===== config.mk =====
export PLATFORM = asap7
export DESIGN_NAME = fp_accum_seq
export DESIGN_NICKNAME = d
export VERILOG_FILES = /design/src/rtl/fp_accum_seq.sv
export SDC_FILE = /design/constraint.sdc
export NUM_CORES = 1
export LEC_CHECK = 0
export BUFFER_PORTS_ARGS = -buffer_cell BUFx2_ASAP7_75t_R
export CORE_ASPECT_RATIO = 0.8
export CORE_MARGIN = 1
export CORE_UTILIZATION = 45
export CORNER = TC
export DETAILED_ROUTE_END_ITERATION = 6
export PLACE_DENSITY = 0.83
export REMOVE_ABC_BUFFERS = 1
export SYNTH_ARGS = -nofsm -noshare
export SYNTH_HDL_FRONTEND = slang
export SYNTH_SLANG_ARGS = --single-unit

===== constraint.sdc =====
# times in ps, capacitances in fF
create_clock -name clk -period 260 [get_ports clk]
set_input_delay 0 -clock clk [delete_from_list [all_inputs] [get_ports clk]]
set_output_delay 0 -clock clk [all_outputs]
set_load 10 [all_outputs]

===== src/rtl/fp_accum_seq.sv =====
// Packet reduction sequencer feeding a pipelined IEEE-754 single-precision adder.
// Accepts floats on a valid/ready stream and emits the packet sum and element count.
module fp_accum_seq #(
   parameter int EXP_W   = 8,
   parameter int MAN_W   = 23,
   parameter int ADD_LAT = 1,
   parameter int CNT_W   = 16
) (
   input  logic                   clk,
   input  logic                   rst,
   input  logic                   in_valid,
   output logic                   in_ready,
   input  logic [EXP_W+MAN_W:0]   in_data,
   input  logic                   in_last,
   output logic [EXP_W+MAN_W:0]   add_in1,
   output logic [EXP_W+MAN_W:0]   add_in2,
   input  logic [EXP_W+MAN_W:0]   add_out,
   output logic                   out_valid,
   input  logic                   out_ready,
   output logic [EXP_W+MAN_W:0]   out_data,
   output logic [CNT_W-1:0]       out_count
);

   localparam int DW    = EXP_W + MAN_W + 1;
   localparam int LAT_W = (ADD_LAT < 2) ? 1 : $clog2(ADD_LAT + 1);

   typedef enum logic [1:0] {
      S_IDLE,
      S_ACC,
      S_ADD,
      S_DONE
   } state_e;

   state_e           state_q, state_d;
   logic [DW-1:0]    acc_q, acc_d;
   logic [DW-1:0]    op_b_q, op_b_d;
   logic [DW-1:0]    add_in1_q, add_in1_d;
   logic [CNT_W-1:0] count_q, count_d;
   logic [LAT_W-1:0] lat_q, lat_d;
   logic             last_q, last_d;

   logic             in_zero;
   logic             acc_zero;
   logic [CNT_W-1:0] count_inc;

   // A zero exponent field (true zero or denormal) never reaches the adder.
   assign in_zero   = (in_data[MAN_W +: EXP_W] == '0);
   assign acc_zero  = (acc_q[MAN_W +: EXP_W] == '0);
   assign count_inc = (&count_q) ? count_q : count_q + CNT_W'(1);

   always_comb begin
      // NOTE: every output of this block gets a default first, so no path leaves a latch behind.
      state_d   = state_q;
      acc_d     = acc_q;
      op_b_d    = op_b_q;
      add_in1_d = add_in1_q;
      count_d   = count_q;
      lat_d     = lat_q;
      last_d    = last_q;
      in_ready  = 1'b0;
      out_valid = 1'b0;

      case (state_q)
         S_IDLE: begin
            in_ready = rst;
            if (in_valid && rst) begin
               acc_d   = in_data;
               count_d = CNT_W'(1);
               state_d = in_last ? S_DONE : S_ACC;
            end
         end

         S_ACC: begin
            in_ready = rst;
            if (in_valid && rst) begin
               count_d = count_inc;
               if (in_zero) begin
                  state_d = in_last ? S_DONE : S_ACC;
               end else if (acc_zero) begin
                  acc_d   = in_data;
                  state_d = in_last ? S_DONE : S_ACC;
               end else begin
                  op_b_d    = in_data;
                  add_in1_d = acc_q;
                  lat_d     = '0;
                  last_d    = in_last;
                  state_d   = S_ADD;
               end
            end
         end

         S_ADD: begin
            // Operands stay frozen in add_in1_q/op_b_q until the adder result is due.
            if (lat_q == LAT_W'(ADD_LAT)) begin
               acc_d   = add_out;
               state_d = last_q ? S_DONE : S_ACC;
            end else begin
               lat_d = lat_q + LAT_W'(1);
            end
         end

         S_DONE: begin
            out_valid = 1'b1;
            if (out_ready) begin
               acc_d   = '0;
               count_d = '0;
               state_d = S_IDLE;
            end
         end

         default: state_d = S_IDLE;
      endcase
   end

   // NOTE: the async reset clears every state register, so a reset mid-packet discards the partial sum.
   always_ff @(posedge clk or negedge rst) begin
      if (!rst) begin
         state_q   <= S_IDLE;
         acc_q     <= '0;
         op_b_q    <= '0;
         add_in1_q <= '0;
         count_q   <= '0;
         lat_q     <= '0;
         last_q    <= 1'b0;
      end else begin
         // NOTE: non-blocking updates so all registers see the pre-edge values of each other.
         state_q   <= state_d;
         acc_q     <= acc_d;
         op_b_q    <= op_b_d;
         add_in1_q <= add_in1_d;
         count_q   <= count_d;
         lat_q     <= lat_d;
         last_q    <= last_d;
      end
   end

   assign add_in1   = add_in1_q;
   assign add_in2   = op_b_q;
   assign out_data  = acc_q;
   assign out_count = count_q;

endmodule


==> summary by stage, run 1 <==
Setup path
The largest driver fanout on the critical path is 7. The slowest stage of the critical path is the DFFASRHQNx1 cell. The start-to-end type of the worst setup path is flip-flop to flip-flop. The data required time of the worst path is ~320 ps. The data arrival at the endpoint of the critical path is between 300 and 400 ps. The number of buffers and inverters on the critical path is 3.

The biggest cell delay along the critical path is 60 ps. The kind of start point of the critical path is a flip-flop. Grouping stages by cell kind, the critical path spends the most delay in simple AND/OR/NAND/NOR gates. The critical path goes through AND4x2, NAND2x2, AND5x2, BUFx6f, BUFx12f, BUFx3, NAND2x1, OA21x2. STA classifies the critical path endpoint as a flip-flop.

Cells and area
Once layout is done, the placed cells without fillers occupy ~140 µm². In the final layout, the share of cells above drive strength 1 is 0.578. The layout overhead on the synthesized area is 64.8%.

The antenna diode count is 0. In the final design database the tool counted about 1,300 nets. The count of cells in the finished layout, fillers not included, comes to about 1,300.

Drt
The routed layout has 8,517 vias. After detailed routing, the average wire length per cell comes to 2.13 µm. After detailed routing, the number of remaining DRC violations is 0. Dividing the detail-routed via count by the number of cells gives 6.54.

The pre-antenna-repair detailed-routing pass consisted of 4 iterations. The overall routed net length is approximately 2800 µm. The detail route stage leaves a number of antenna-violating nets equal to 0. The detailed router finished its first iteration with 195 violations.

STA
In this run the tightest slew margin relative to its limit is 0.427. The number of slew-limit violations in the final report is 0. The smallest setup slack after layout is -23.7 ps. For this run, the top clock speed supported by timing is about 3500 MHz. The final period utilization is 1.09. The minimum clock period is around 280 ps.

Setup repair after global routing could not meet its margin everywhere. At the pin with the least slew margin, the transition time is 183 ps. The total count of hold-check failures in the final report came to 0.

Setup violations remaining at the end of the flow were counted as between 100 and 150. The worst clock skew is 5.89 ps.

Synth
The synthesized netlist occupies a cell area of 85.6 µm². The sequential area share after synthesis is 0.514. The number of different library cells in the post-synthesis netlist is 38.

The yosys synthesis warning count is 1. The mean instance size in the synthesized netlist is roughly 0.14 µm². The total of flip-flops plus latches after synthesis is between 100 and 150. Of the post-synthesis cell area, the dominant cell type holds 0.514. Of all flip-flops after synthesis, the portion carrying an async set or reset was 1.00.

Of all cell types, the one taking the most synthesized area is DFFASRHQNx1. Among all flip-flop cells after synthesis, the most frequent one is DFFASRHQNx1. Synthesis produced just under 600 cells. In the post-synthesis netlist, the biggest area contributors are DFFASRHQNx1, OA21x2, NAND2x1.

Pwr
The net load switching power is approximately 2100 µW. The internal portion of total power is 2210 µW. The peak ir drop on the vdd network is between 10 and 15 mV.

Of the total power, registers draw 0.229. In this run the static leakage power is 0.121 µW. The cell area power density is just over 30,000 nW/µm². The share of total power dissipated in the clock network is 0.142. The share of total power dissipated in combinational logic is 0.629. Of the total power, the share spent switching nets is 0.483.

Clocking
The cell at the root of the clock tree is BUFx4. TritonCTS created 17 clock buffers. The clock latency on the worst-skew pair is between 80 and 90 ps.

The maximum level of the CTS H-tree is 4. The clock-pin slew reported for the worst setup and hold paths after clock tree synthesis is 15 ps. Counting every sink on the clock net gives ~120.

TritonCTS built the clock tree. The clock passes through at most 2 buffers.

Floorplanning
The number of rows created at floorplan is 45. The die covers approximately 250 µm². The starting utilization of the core area is 0.458. The floorplan step defined a core boundary enclosing ~190 µm².

The die outline width is 17.4 µm. For this design the top-level I/O count stands at between 150 and 200. From bottom edge to top edge, the die measures approximately 14 µm.

Global route
The via count of the first global-routing pass is approximately 7,800. The largest net degree at the start of global routing is 102. The global-route usage over all layers is 0.129.

The wire length of the first global-routing pass is about 4100 µm. Summed over all layers, the global routing overflow is 0.

Flow run
The number of max-capacitance violations reported is 0.

Placed design
The number of cells after detailed placement is between 1,000 and 1,500. OpenSTA, run right after detailed placement, puts the worst setup slack at -26.6 ps. At the end of routability-driven placement, the weighted congestion stood at around 0.58. The half-perimeter wire length of the detailed placement result is roughly 1500 µm.

Once placement finished, the instance area stood at around 110 µm². Buffers placed on the I/O ports in this run total 182.

Outcome
The flow ran to the end, but the final reports show violations. The final reports fail on negative setup slack.

Worst hold path
The path class of the tightest hold or removal check is primary input to flip-flop.
-- layout by cell type, fill, tap and decap left out, types with 5 or more instances in the layout --
cell and n:
INVx1 116, OA21x2 70, BUFx8 5, BUFx12f 8, AND2x2 27, BUFx4f 5
AOI22x1 33, DFFASRHQNx1 116, AO21x2 7, AND4x1 6, BUFx2 390, BUFx10 19
OAI21x1 11, OR3x1 6, AO21x1 42, NAND2x2 33, OR4x1 5, AND2x4 10
AOI21x1 5, TIEHIx1 116, BUFx3 64, NOR2x1 7, BUFx6f 34, NAND2x1 41
-- per-stage QoR --
| stage | power [µW] | hold slack, ps | util | TNS (ps) |
|---|---|---|---|---|
| floorplan | 2780 | -21.2 | - | -43413 |
| global placement | 3310 | 29.6 | 0.590 | -1372 |
| CTS | 4120 | 0.150 | 0.720 | -1084 |
| finish | 4280 | 3.54 | 0.755 | -1776 |
| detailed placement | 3330 | 30.3 | 0.590 | -1696 |
| global route | 4380 | 1.03 | 0.755 | -2237 |
-- state kept, by name, summed over array words and instances (netlist names) --
| register | cells |
|---|---|
| out_data | 32 |
| add_in2 | 32 |
| out_count | 16 |
| add_in1 | 32 |
| lat_q | 1 |
| state_q | 2 |
| last_q | 1 |
-- cells in the mapped netlist, drive strengths merged, types with 5 or more instances --
cell type / n
AND2: 37
AND4: 7
NAND2: 74
OR3: 7
OR4: 5
AOI22: 33
OAI21: 11
BUF: 33
OA21: 70
AO21: 49
DFFASRHQN: 116
INV: 117
AOI21: 5
OR2: 5
NOR2: 8
-- worst paths after layout --
path / start / slack [ps] / cells after the start / endpoint
max: out_data[23] / -24 / 8 / add_in1[16]
min: out_ready / 4 / 6 / out_count[15]
max reg2reg: out_data[23] / -24 / 8 / add_in1[16]
min reg2reg: out_count[15] / 64 / 1 / out_count[15]
max in group asynchronous: rst / 174 / 5 / add_in1[9]
min in group asynchronous: rst / 22 / 5 / out_data[25]
-- power by group through the flow --
stage | Clock [µW] | Combinational [µW] | Sequential [µW]
6_report | 608 | 2690 | 980
5_1_grt | 629 | 2770 | 989
2_1_floorplan | 0 | 1770 | 1010
4_1_cts | 610 | 2550 | 965
3_3_place_gp | 0 | 2340 | 974
3_5_place_dp | 0 | 2350 | 980
-- worst min-delay path, stage by stage --
cell and delay (ps):
BUFx2 13, BUFx2 20, AO31x2 22, BUFx3 17, BUFx6f 17, AOI22x1 9
-- per-layer routing --
metal,GRT usage,vias up,wire (µm)
M1,-,3014,-
M2,0.283,4598,863
M3,0.268,777,1410
M4,0.0399,128,391
M5,0.0418,0,110
M6,0,0,0
M7,0,-,0
-- cell families (layout without fill, tap and decap cells) --
logic type,count (synthesis),count (layout),share of synthesized area
AOI/OAI and AO/OA,177,179,0.230
other,1,116,0.000511
DFF,116,116,0.514
and+or+nand+nor,152,152,0.162
buffers and inverters,150,649,0.0940
-- area by class of cell --
cell class	count	area, µm²
fill	735	45.9
sequential	116	44.0
timing repair buffer	501	42.0
multi-input combinational	331	37.0
inverter	117	5.18
tie	116	5.07
clock buffer	26	4.83
tap	90	2.62
clock inverter	5	0.437
-- timing repair --
item                                    4_1_cts  5_1_grt
resized for setup                            41       70
pin swaps                                    33       15
setup buffers                                14       20
gates cloned                                  9        5
endpoints found under the setup margin      114      114
hold buffers                                203        3
hold endpoints to repair                    185        8
(Power assumes the default switching activity.)
==> run 2, diff against run 1 <==
--- a/config.mk
+++ b/config.mk
@@ -8,10 +8,10 @@
 export BUFFER_PORTS_ARGS = -buffer_cell BUFx2_ASAP7_75t_R
 export CORE_ASPECT_RATIO = 0.8
 export CORE_MARGIN = 1
-export CORE_UTILIZATION = 45
+export CORE_UTILIZATION = 23
 export CORNER = TC
 export DETAILED_ROUTE_END_ITERATION = 6
-export PLACE_DENSITY = 0.83
+export PLACE_DENSITY = 0.53
 export REMOVE_ABC_BUFFERS = 1
 export SYNTH_ARGS = -nofsm -noshare
 export SYNTH_HDL_FRONTEND = slang
==> summary by stage, run 2 (same netlist as run 1, synthesis figures left out) <==
Outcome
The flow ran to the end, but the final reports show violations. The checks that failed: negative setup slack.

Cells and area
The post-layout net count is 1,246. The utilization after layout is 0.384. Leaving out fill and tap cells, the most frequent cells in the layout are BUFx2, DFFASRHQNx1, TIEHIx1, INVx1, OA21x2. Of the cells placed in the final design, the portion with a size suffix greater than 1 is 0.557. Once layout is done, the placed cells without fillers occupy 141 µm². The filler-free cell count of the finished design is 1,316. From synthesis to final layout, the design area changed by 64.2%. The fill cell total of the finished layout is about 1,800.

The repair_antennas step left the layout with diodes totalling 0. The library cell used most frequently in the layout, excluding fill and tap cells, is BUFx2.

Setup path
The critical path capture point type is a flip-flop. The worst setup path is of the flip-flop to flip-flop kind. The cell with the largest stage delay on the worst path is DFFASRHQNx1. The most repeated library cell on the critical path is BUFx6f. Of all nets on the critical path, the largest fanout is 7. For the worst setup path, the data arrival time is between 300 and 400 ps. The timing startpoint of the critical path is state_q[0]. The kind of start point of the critical path is a flip-flop. The biggest cell delay along the critical path is 73 ps. STA puts the critical path data required time at about 310 ps. The worst reg2reg path startpoint is state_q[0].

The signal on the critical path passes through BUFx3, BUFx6f, OR3x1, OA31x2, BUFx6f, BUFx6f, OA21x2, OAI22x1.

STA
The slew of the pin with the lowest slew margin is 207 ps. In the post-route analysis, the smallest setup slack over all paths is -22.6 ps. The accumulated negative setup slack is -1443 ps. The total count of hold-check failures in the final report was 0. The fmax is 3540 MHz.

Setup repair after global routing could not meet its margin everywhere. In the finished design, the share of the clock period the worst path needs comes to 1.09. The minimum clock period is about 280 ps. The headroom to the max-slew limit is 0.354.

The worst clock skew is around 6.8 ps. The number of slew-limit violations in the final report was 0. The final setup violation count is roughly 100.

Drt
The final antenna-violating net count is 0. For this block, the initial DRC count from the detailed router was 82. The first detailed-routing pass ran for 3 iterations.

The total number of vias is between 7,000 and 8,000. The overall routed net length is roughly 2700 µm. The via density per instance is roughly 6. The DRC violations left is 0.

Dividing the detail-routed wire length by the instance count gives about 2.0 µm.

Placed design
After detailed placement, the total cell area comes to around 110 µm². Once placement completed, the tool counted placed cells totaling between 1,000 and 1,500. The congestion estimate from routability-driven global placement came to between 0.5 and 0.6.

The number of input and output port buffers inserted is about 180. The half-perimeter wire length of the detailed placement result is roughly 1700 µm.

Worst hold path
The path type of the worst min-delay path is primary input to flip-flop. The source of the worst hold timing path is in_data[23].

Clocking
The clock latency on the worst-skew pair is ~79 ps. Counting the buffers created by CTS gives 17. The maximum level of the CTS H-tree is 4.

The number of clock sinks is roughly 120. The cell at the root of the clock tree is BUFx8. The deepest clock path buffer count is 2.

After clock tree synthesis, the clock-pin slew on the worst setup and hold paths is roughly 12 ps. TritonCTS built the clock tree.

Global route
The leftover overflow at the end of global routing is 0. The first global-routing pass estimated roughly 4000 µm of wire. The via count of the first global-routing pass is approximately 7,600.

Across every metal layer, demand over resource in global routing totals 0.0710. Entering global routing, the biggest net connects 90 pins.

Floorplanning
Measured along the x axis, the die boundary spans 23.6 µm. 183 I/O pins were placed. The vertical extent of the die is 19.3 µm.

The area of the die is approximately 450 µm². The floorplan step defined a core boundary enclosing around 370 µm². The number of rows created at floorplan is 63. The starting utilization of the core area is 0.234.

Flow run
Max-cap violations in this run came to 0.

Pwr
Across the VDD grid, the largest voltage drop is 11.8 mV. The cell area power density is approximately 31,000 nW/µm². The static power due to leakage is around 0.12 µW. The total power after layout is ~4400 µW.
## run 2: stage by stage
step	setup WS, ps	hold slack [ps]
4_1_cts	-20.0	0.492
2_1_floorplan	-468	-21.2
5_1_grt	-27.1	4.92
3_5_place_dp	-35.9	27.0
6_report	-22.6	2.83
3_3_place_gp	-34.0	26.2
## run 2: timing repair
item | in CTS | in global routing
resized for setup | 46 | 40
setup buffers | 6 | 6
endpoints found under the hold margin | 186 | 0
gates cloned | 5 | 5
pin swaps | 23 | 31
endpoints found under the setup margin | 106 | 112
hold buffers | 197 | 0
## run 2: area by class of cell
type / instances / area, µm² / area share
clock buffer: 27 / 6.87 / 0.0489
clock inverter: 5 / 0.408 / 0.00290
inverter: 117 / 5.19 / 0.0369
multi-input combinational: 329 / 35.4 / 0.252
sequential: 116 / 44.0 / 0.313
tap: 126 / 3.67 / 0.0261
tie: 116 / 5.07 / 0.0361
timing repair buffer: 480 / 40.0 / 0.285
## run 2: path summary, 6_finish.rpt
kind	to	slack, ps	cells after the start
max	out_count[13]	-23	8
min	out_data[23]	3	6
max reg2reg	out_count[13]	-23	8
min reg2reg	add_in1[15]	64	2
max in group asynchronous	add_in2[5]	164	5
min in group asynchronous	add_in2[29]	13	5
## run 2: power by group
group / leakage [µW] / internal, µW / switching [µW]
clock network: 0.0110 / 554 / 264
registers: 0.0203 / 862 / 111
logic: 0.0873 / 958 / 1680
total: 0.119 / 2370 / 2050
## run 2: metal layers
layer / wire length [µm] / up-vias / track usage
M1: - / 2962 / -
M2: 1090 / 4400 / 0.161
M3: 1270 / 445 / 0.141
M4: 228 / 115 / 0.0263
M5: 99 / 0 / 0.0198
M6: 0 / 0 / 0
M7: 0 / - / 0
## run 2: worst max-delay path, delay by kind of cell (launching register included)
family                 cells  cell delay (ps)
AOI/OAI and AO/OA          3               60
buffers and inverters      4               94
DFF                        1               73
and+or+nand+nor            1               30
==> run 3, diff against run 2 <==
--- a/config.mk
+++ b/config.mk
@@ -8,11 +8,10 @@
 export BUFFER_PORTS_ARGS = -buffer_cell BUFx2_ASAP7_75t_R
 export CORE_ASPECT_RATIO = 0.8
 export CORE_MARGIN = 1
-export CORE_UTILIZATION = 23
+export CORE_UTILIZATION = 25
 export CORNER = TC
 export DETAILED_ROUTE_END_ITERATION = 6
-export PLACE_DENSITY = 0.53
-export REMOVE_ABC_BUFFERS = 1
+export PLACE_DENSITY = 0.56
 export SYNTH_ARGS = -nofsm -noshare
 export SYNTH_HDL_FRONTEND = slang
 export SYNTH_SLANG_ARGS = --single-unit
==> summary by stage, run 3 (same netlist as run 1, synthesis figures left out) <==
Drt
In this run the remaining antenna-violating nets after routing total 0. The via density per instance is between 5 and 6. The count of TritonRoute iterations in the first routing pass is 4. The total number of vias is just under 8,000. The routed wire length per instance is 1.96 µm.

The DRC violations left is 0. The overall routed net length is ~2600 µm. After the first detailed-routing iteration, the DRC count stood at 94.

Cells and area
In the layout the commonest cells are BUFx2, INVx1, DFFASRHQNx1, TIEHIx1, OA21x2. The total area of sequential cells is 44.0 µm². The total area of multi-input combinational cells is roughly 37 µm². The library cell used most frequently in the layout, excluding fill and tap cells, is BUFx2. The layout overhead on the synthesized area is 65.9%. The post-layout net count is ~1,300. The fraction of layout instances using a drive strength above 1 is 0.586. The filler cells instantiated in the layout total approximately 1,600. At the end of the flow the core is filled with cells to 0.418.

0 antenna diodes ended up in the layout.

STA
Setup repair after global routing could not meet its margin everywhere. Final hold analysis gives a worst-case slack of roughly 5.4 ps. The worst clock skew is ~6.4 ps. The accumulated negative setup slack is -1973 ps.

The slew of the pin with the lowest slew margin is roughly 170 ps. The minimum clock period is roughly 290 ps. The number of slew-limit violations in the final report is 0. Of the available clock period, the critical path in the final layout requires 1.10. The fmax is approximately 3500 MHz. The total count of hold-check failures in the final report was 0. The smallest setup slack after layout is -25.6 ps. The final setup violation count is approximately 110.

In this run the tightest slew margin relative to its limit is 0.458.

Worst hold path
The hold path depth is 7. The worst-case hold path end point is out_data[18]. The source of the worst hold timing path is in_data[18]. The path type of the worst min-delay path is primary input to flip-flop.

Global route
The via count of the first global-routing pass is 7,568. Across every metal layer, demand over resource in global routing totals 0.0752. The first global-routing pass estimated 3940 µm of wire. The leftover overflow at the end of global routing is 0. The largest net degree at the start of global routing is 54.

Setup path
For the worst flop-to-flop path, the logic depth is 7. In this run the critical register-to-register path is captured at add_in2[20]. The worst reg2reg path startpoint is state_q[1]. The largest driver fanout on the critical path is 6.

The data required time of the worst path is 322 ps. The cell with the largest stage delay on the worst path is DFFASRHQNx1. In this design, the stage delay of the slowest critical-path cell is 72 ps. The critical path goes through BUFx3, AND2x4, AND5x2, BUFx3, BUFx6f, AND2x4, AO21x1. STA classifies the critical path endpoint as a flip-flop. The reg2reg setup slack is -26 ps.

By startpoint and endpoint, the worst setup path is classified as flip-flop to flip-flop. The worst setup path is launched from a flip-flop. For the worst setup path, the data arrival time is approximately 350 ps.

Floorplanning
The number of top-level pins is 183. The initialized floorplan defines between 60 and 70 standard-cell rows. The vertical extent of the die is about 19 µm. The core box area is 340 µm².

The floorplan step set the die width to 22.7 µm. The die covers around 420 µm². The starting utilization of the core area is 0.252.

Clocking
The clock tree synthesis step divided the H-tree into 4 levels. The clock-pin slew reported for the worst setup and hold paths after clock tree synthesis is ~17 ps. The number of clock sinks is 116. The clock latency on the worst-skew pair is around 84 ps.

The deepest clock path buffer count is 2. The number of buffers added by the clock tree synthesis step is 17. The root buffer cell chosen for the clock tree is BUFx4.

TritonCTS built the clock tree.

Placed design
The final estimated routing congestion in global placement is between 0.5 and 0.6. Port buffering added 182 buffers. The HPWL after detailed placement is between 1500 and 2000 µm.

Pwr
Internal power comes to 2280 µW. The switching share of power is 0.476. Of the total power, the clock network draws 0.143. Dividing total power by cell area gives a power density of around 31,000 nW/µm². In this run the power spent charging and discharging nets is between 2000 and 2500 µW.

The sequential cell fraction of total power is 0.223. The peak ir drop on the vdd network is approximately 10 mV. The share of total power dissipated in combinational logic is 0.634.

For this design the static power due to leakage is roughly 0.12 µW.

Outcome
The run finished, with violations left. The checks that failed: negative setup slack.

Flow run
The tool flagged a number of max-cap violations equal to 0.
-- run 3: how the worst max path moves through the flow --
stage | endpoint | slack (ps) | depth (start not counted) | start
after global placement | out_count[6] | -32 | 6 | out_count[7]
after CTS | out_data[20] | -25 | 7 | state_q[1]
after global routing | out_data[2] | -30 | 7 | state_q[1]
after detailed placement | out_count[6] | -33 | 6 | out_count[6]
after floorplan | out_count[6] | -35 | 6 | out_count[8]
final | add_in2[20] | -26 | 7 | state_q[1]
-- run 3: repair_timing --
item,4_1_cts,5_1_grt
hold buffers,212,0
endpoints found under the hold margin,98,0
pin swaps,18,22
setup endpoints to repair,96,116
resized for setup,42,50
setup buffers,8,14
gates cloned,6,2
-- run 3: metrics by stage --
| stage | cell area [µm²] | power [µW] | worst slack (ps) | cells |
|---|---|---|---|---|
| floorplan | 93.4 | 2960 | -35.0 | 711 |
| global placement | 115 | 3490 | -31.5 | 1062 |
| detailed placement | 115 | 3500 | -33.3 | 1062 |
| CTS | 139 | 4280 | -24.6 | 1320 |
| global route | 142 | 4480 | -29.9 | 1332 |
| finish | 142 | 4340 | -25.6 | 1332 |
-- run 3: final cells by class --
cell class,instances,area share
multi-input cells,330,0.263
well taps,122,0.0250
clock buffers,27,0.0347
tie cells,116,0.0357
repair buffers,499,0.292
inverters,117,0.0364
flip-flops and latches,116,0.310
clock inverters,5,0.00287
-- run 3: power by group through the flow --
| stage | logic, µW | registers, µW | clock network (µW) |
|---|---|---|---|
| after floorplan | 1980 | 974 | 0 |
| after global placement | 2520 | 971 | 0 |
| after detailed placement | 2530 | 974 | 0 |
| after CTS | 2680 | 965 | 632 |
| after global routing | 2850 | 980 | 647 |
| final | 2760 | 968 | 620 |
-- run 3: per-layer routing --
layer  up-vias  routed length [µm]  track usage  share of wire
M1        3006                   -            -              -
M2        4322                1020        0.174           0.39
M3         470                1230        0.148           0.47
M4         108                 256       0.0260          0.098
M5           0                 101       0.0212          0.039
M6           0                   0            0              0
M7           -                   0            0              0
-- run 3: critical path: cells and delay by family, from the launching register on --
| family | cells | cell delay [ps] |
|---|---|---|
| flip-flops | 1 | 72 |
| buffers and inverters | 3 | 77 |
| AND/OR/NAND/NOR | 3 | 95 |
| AO/OA/AOI/OAI | 1 | 15 |
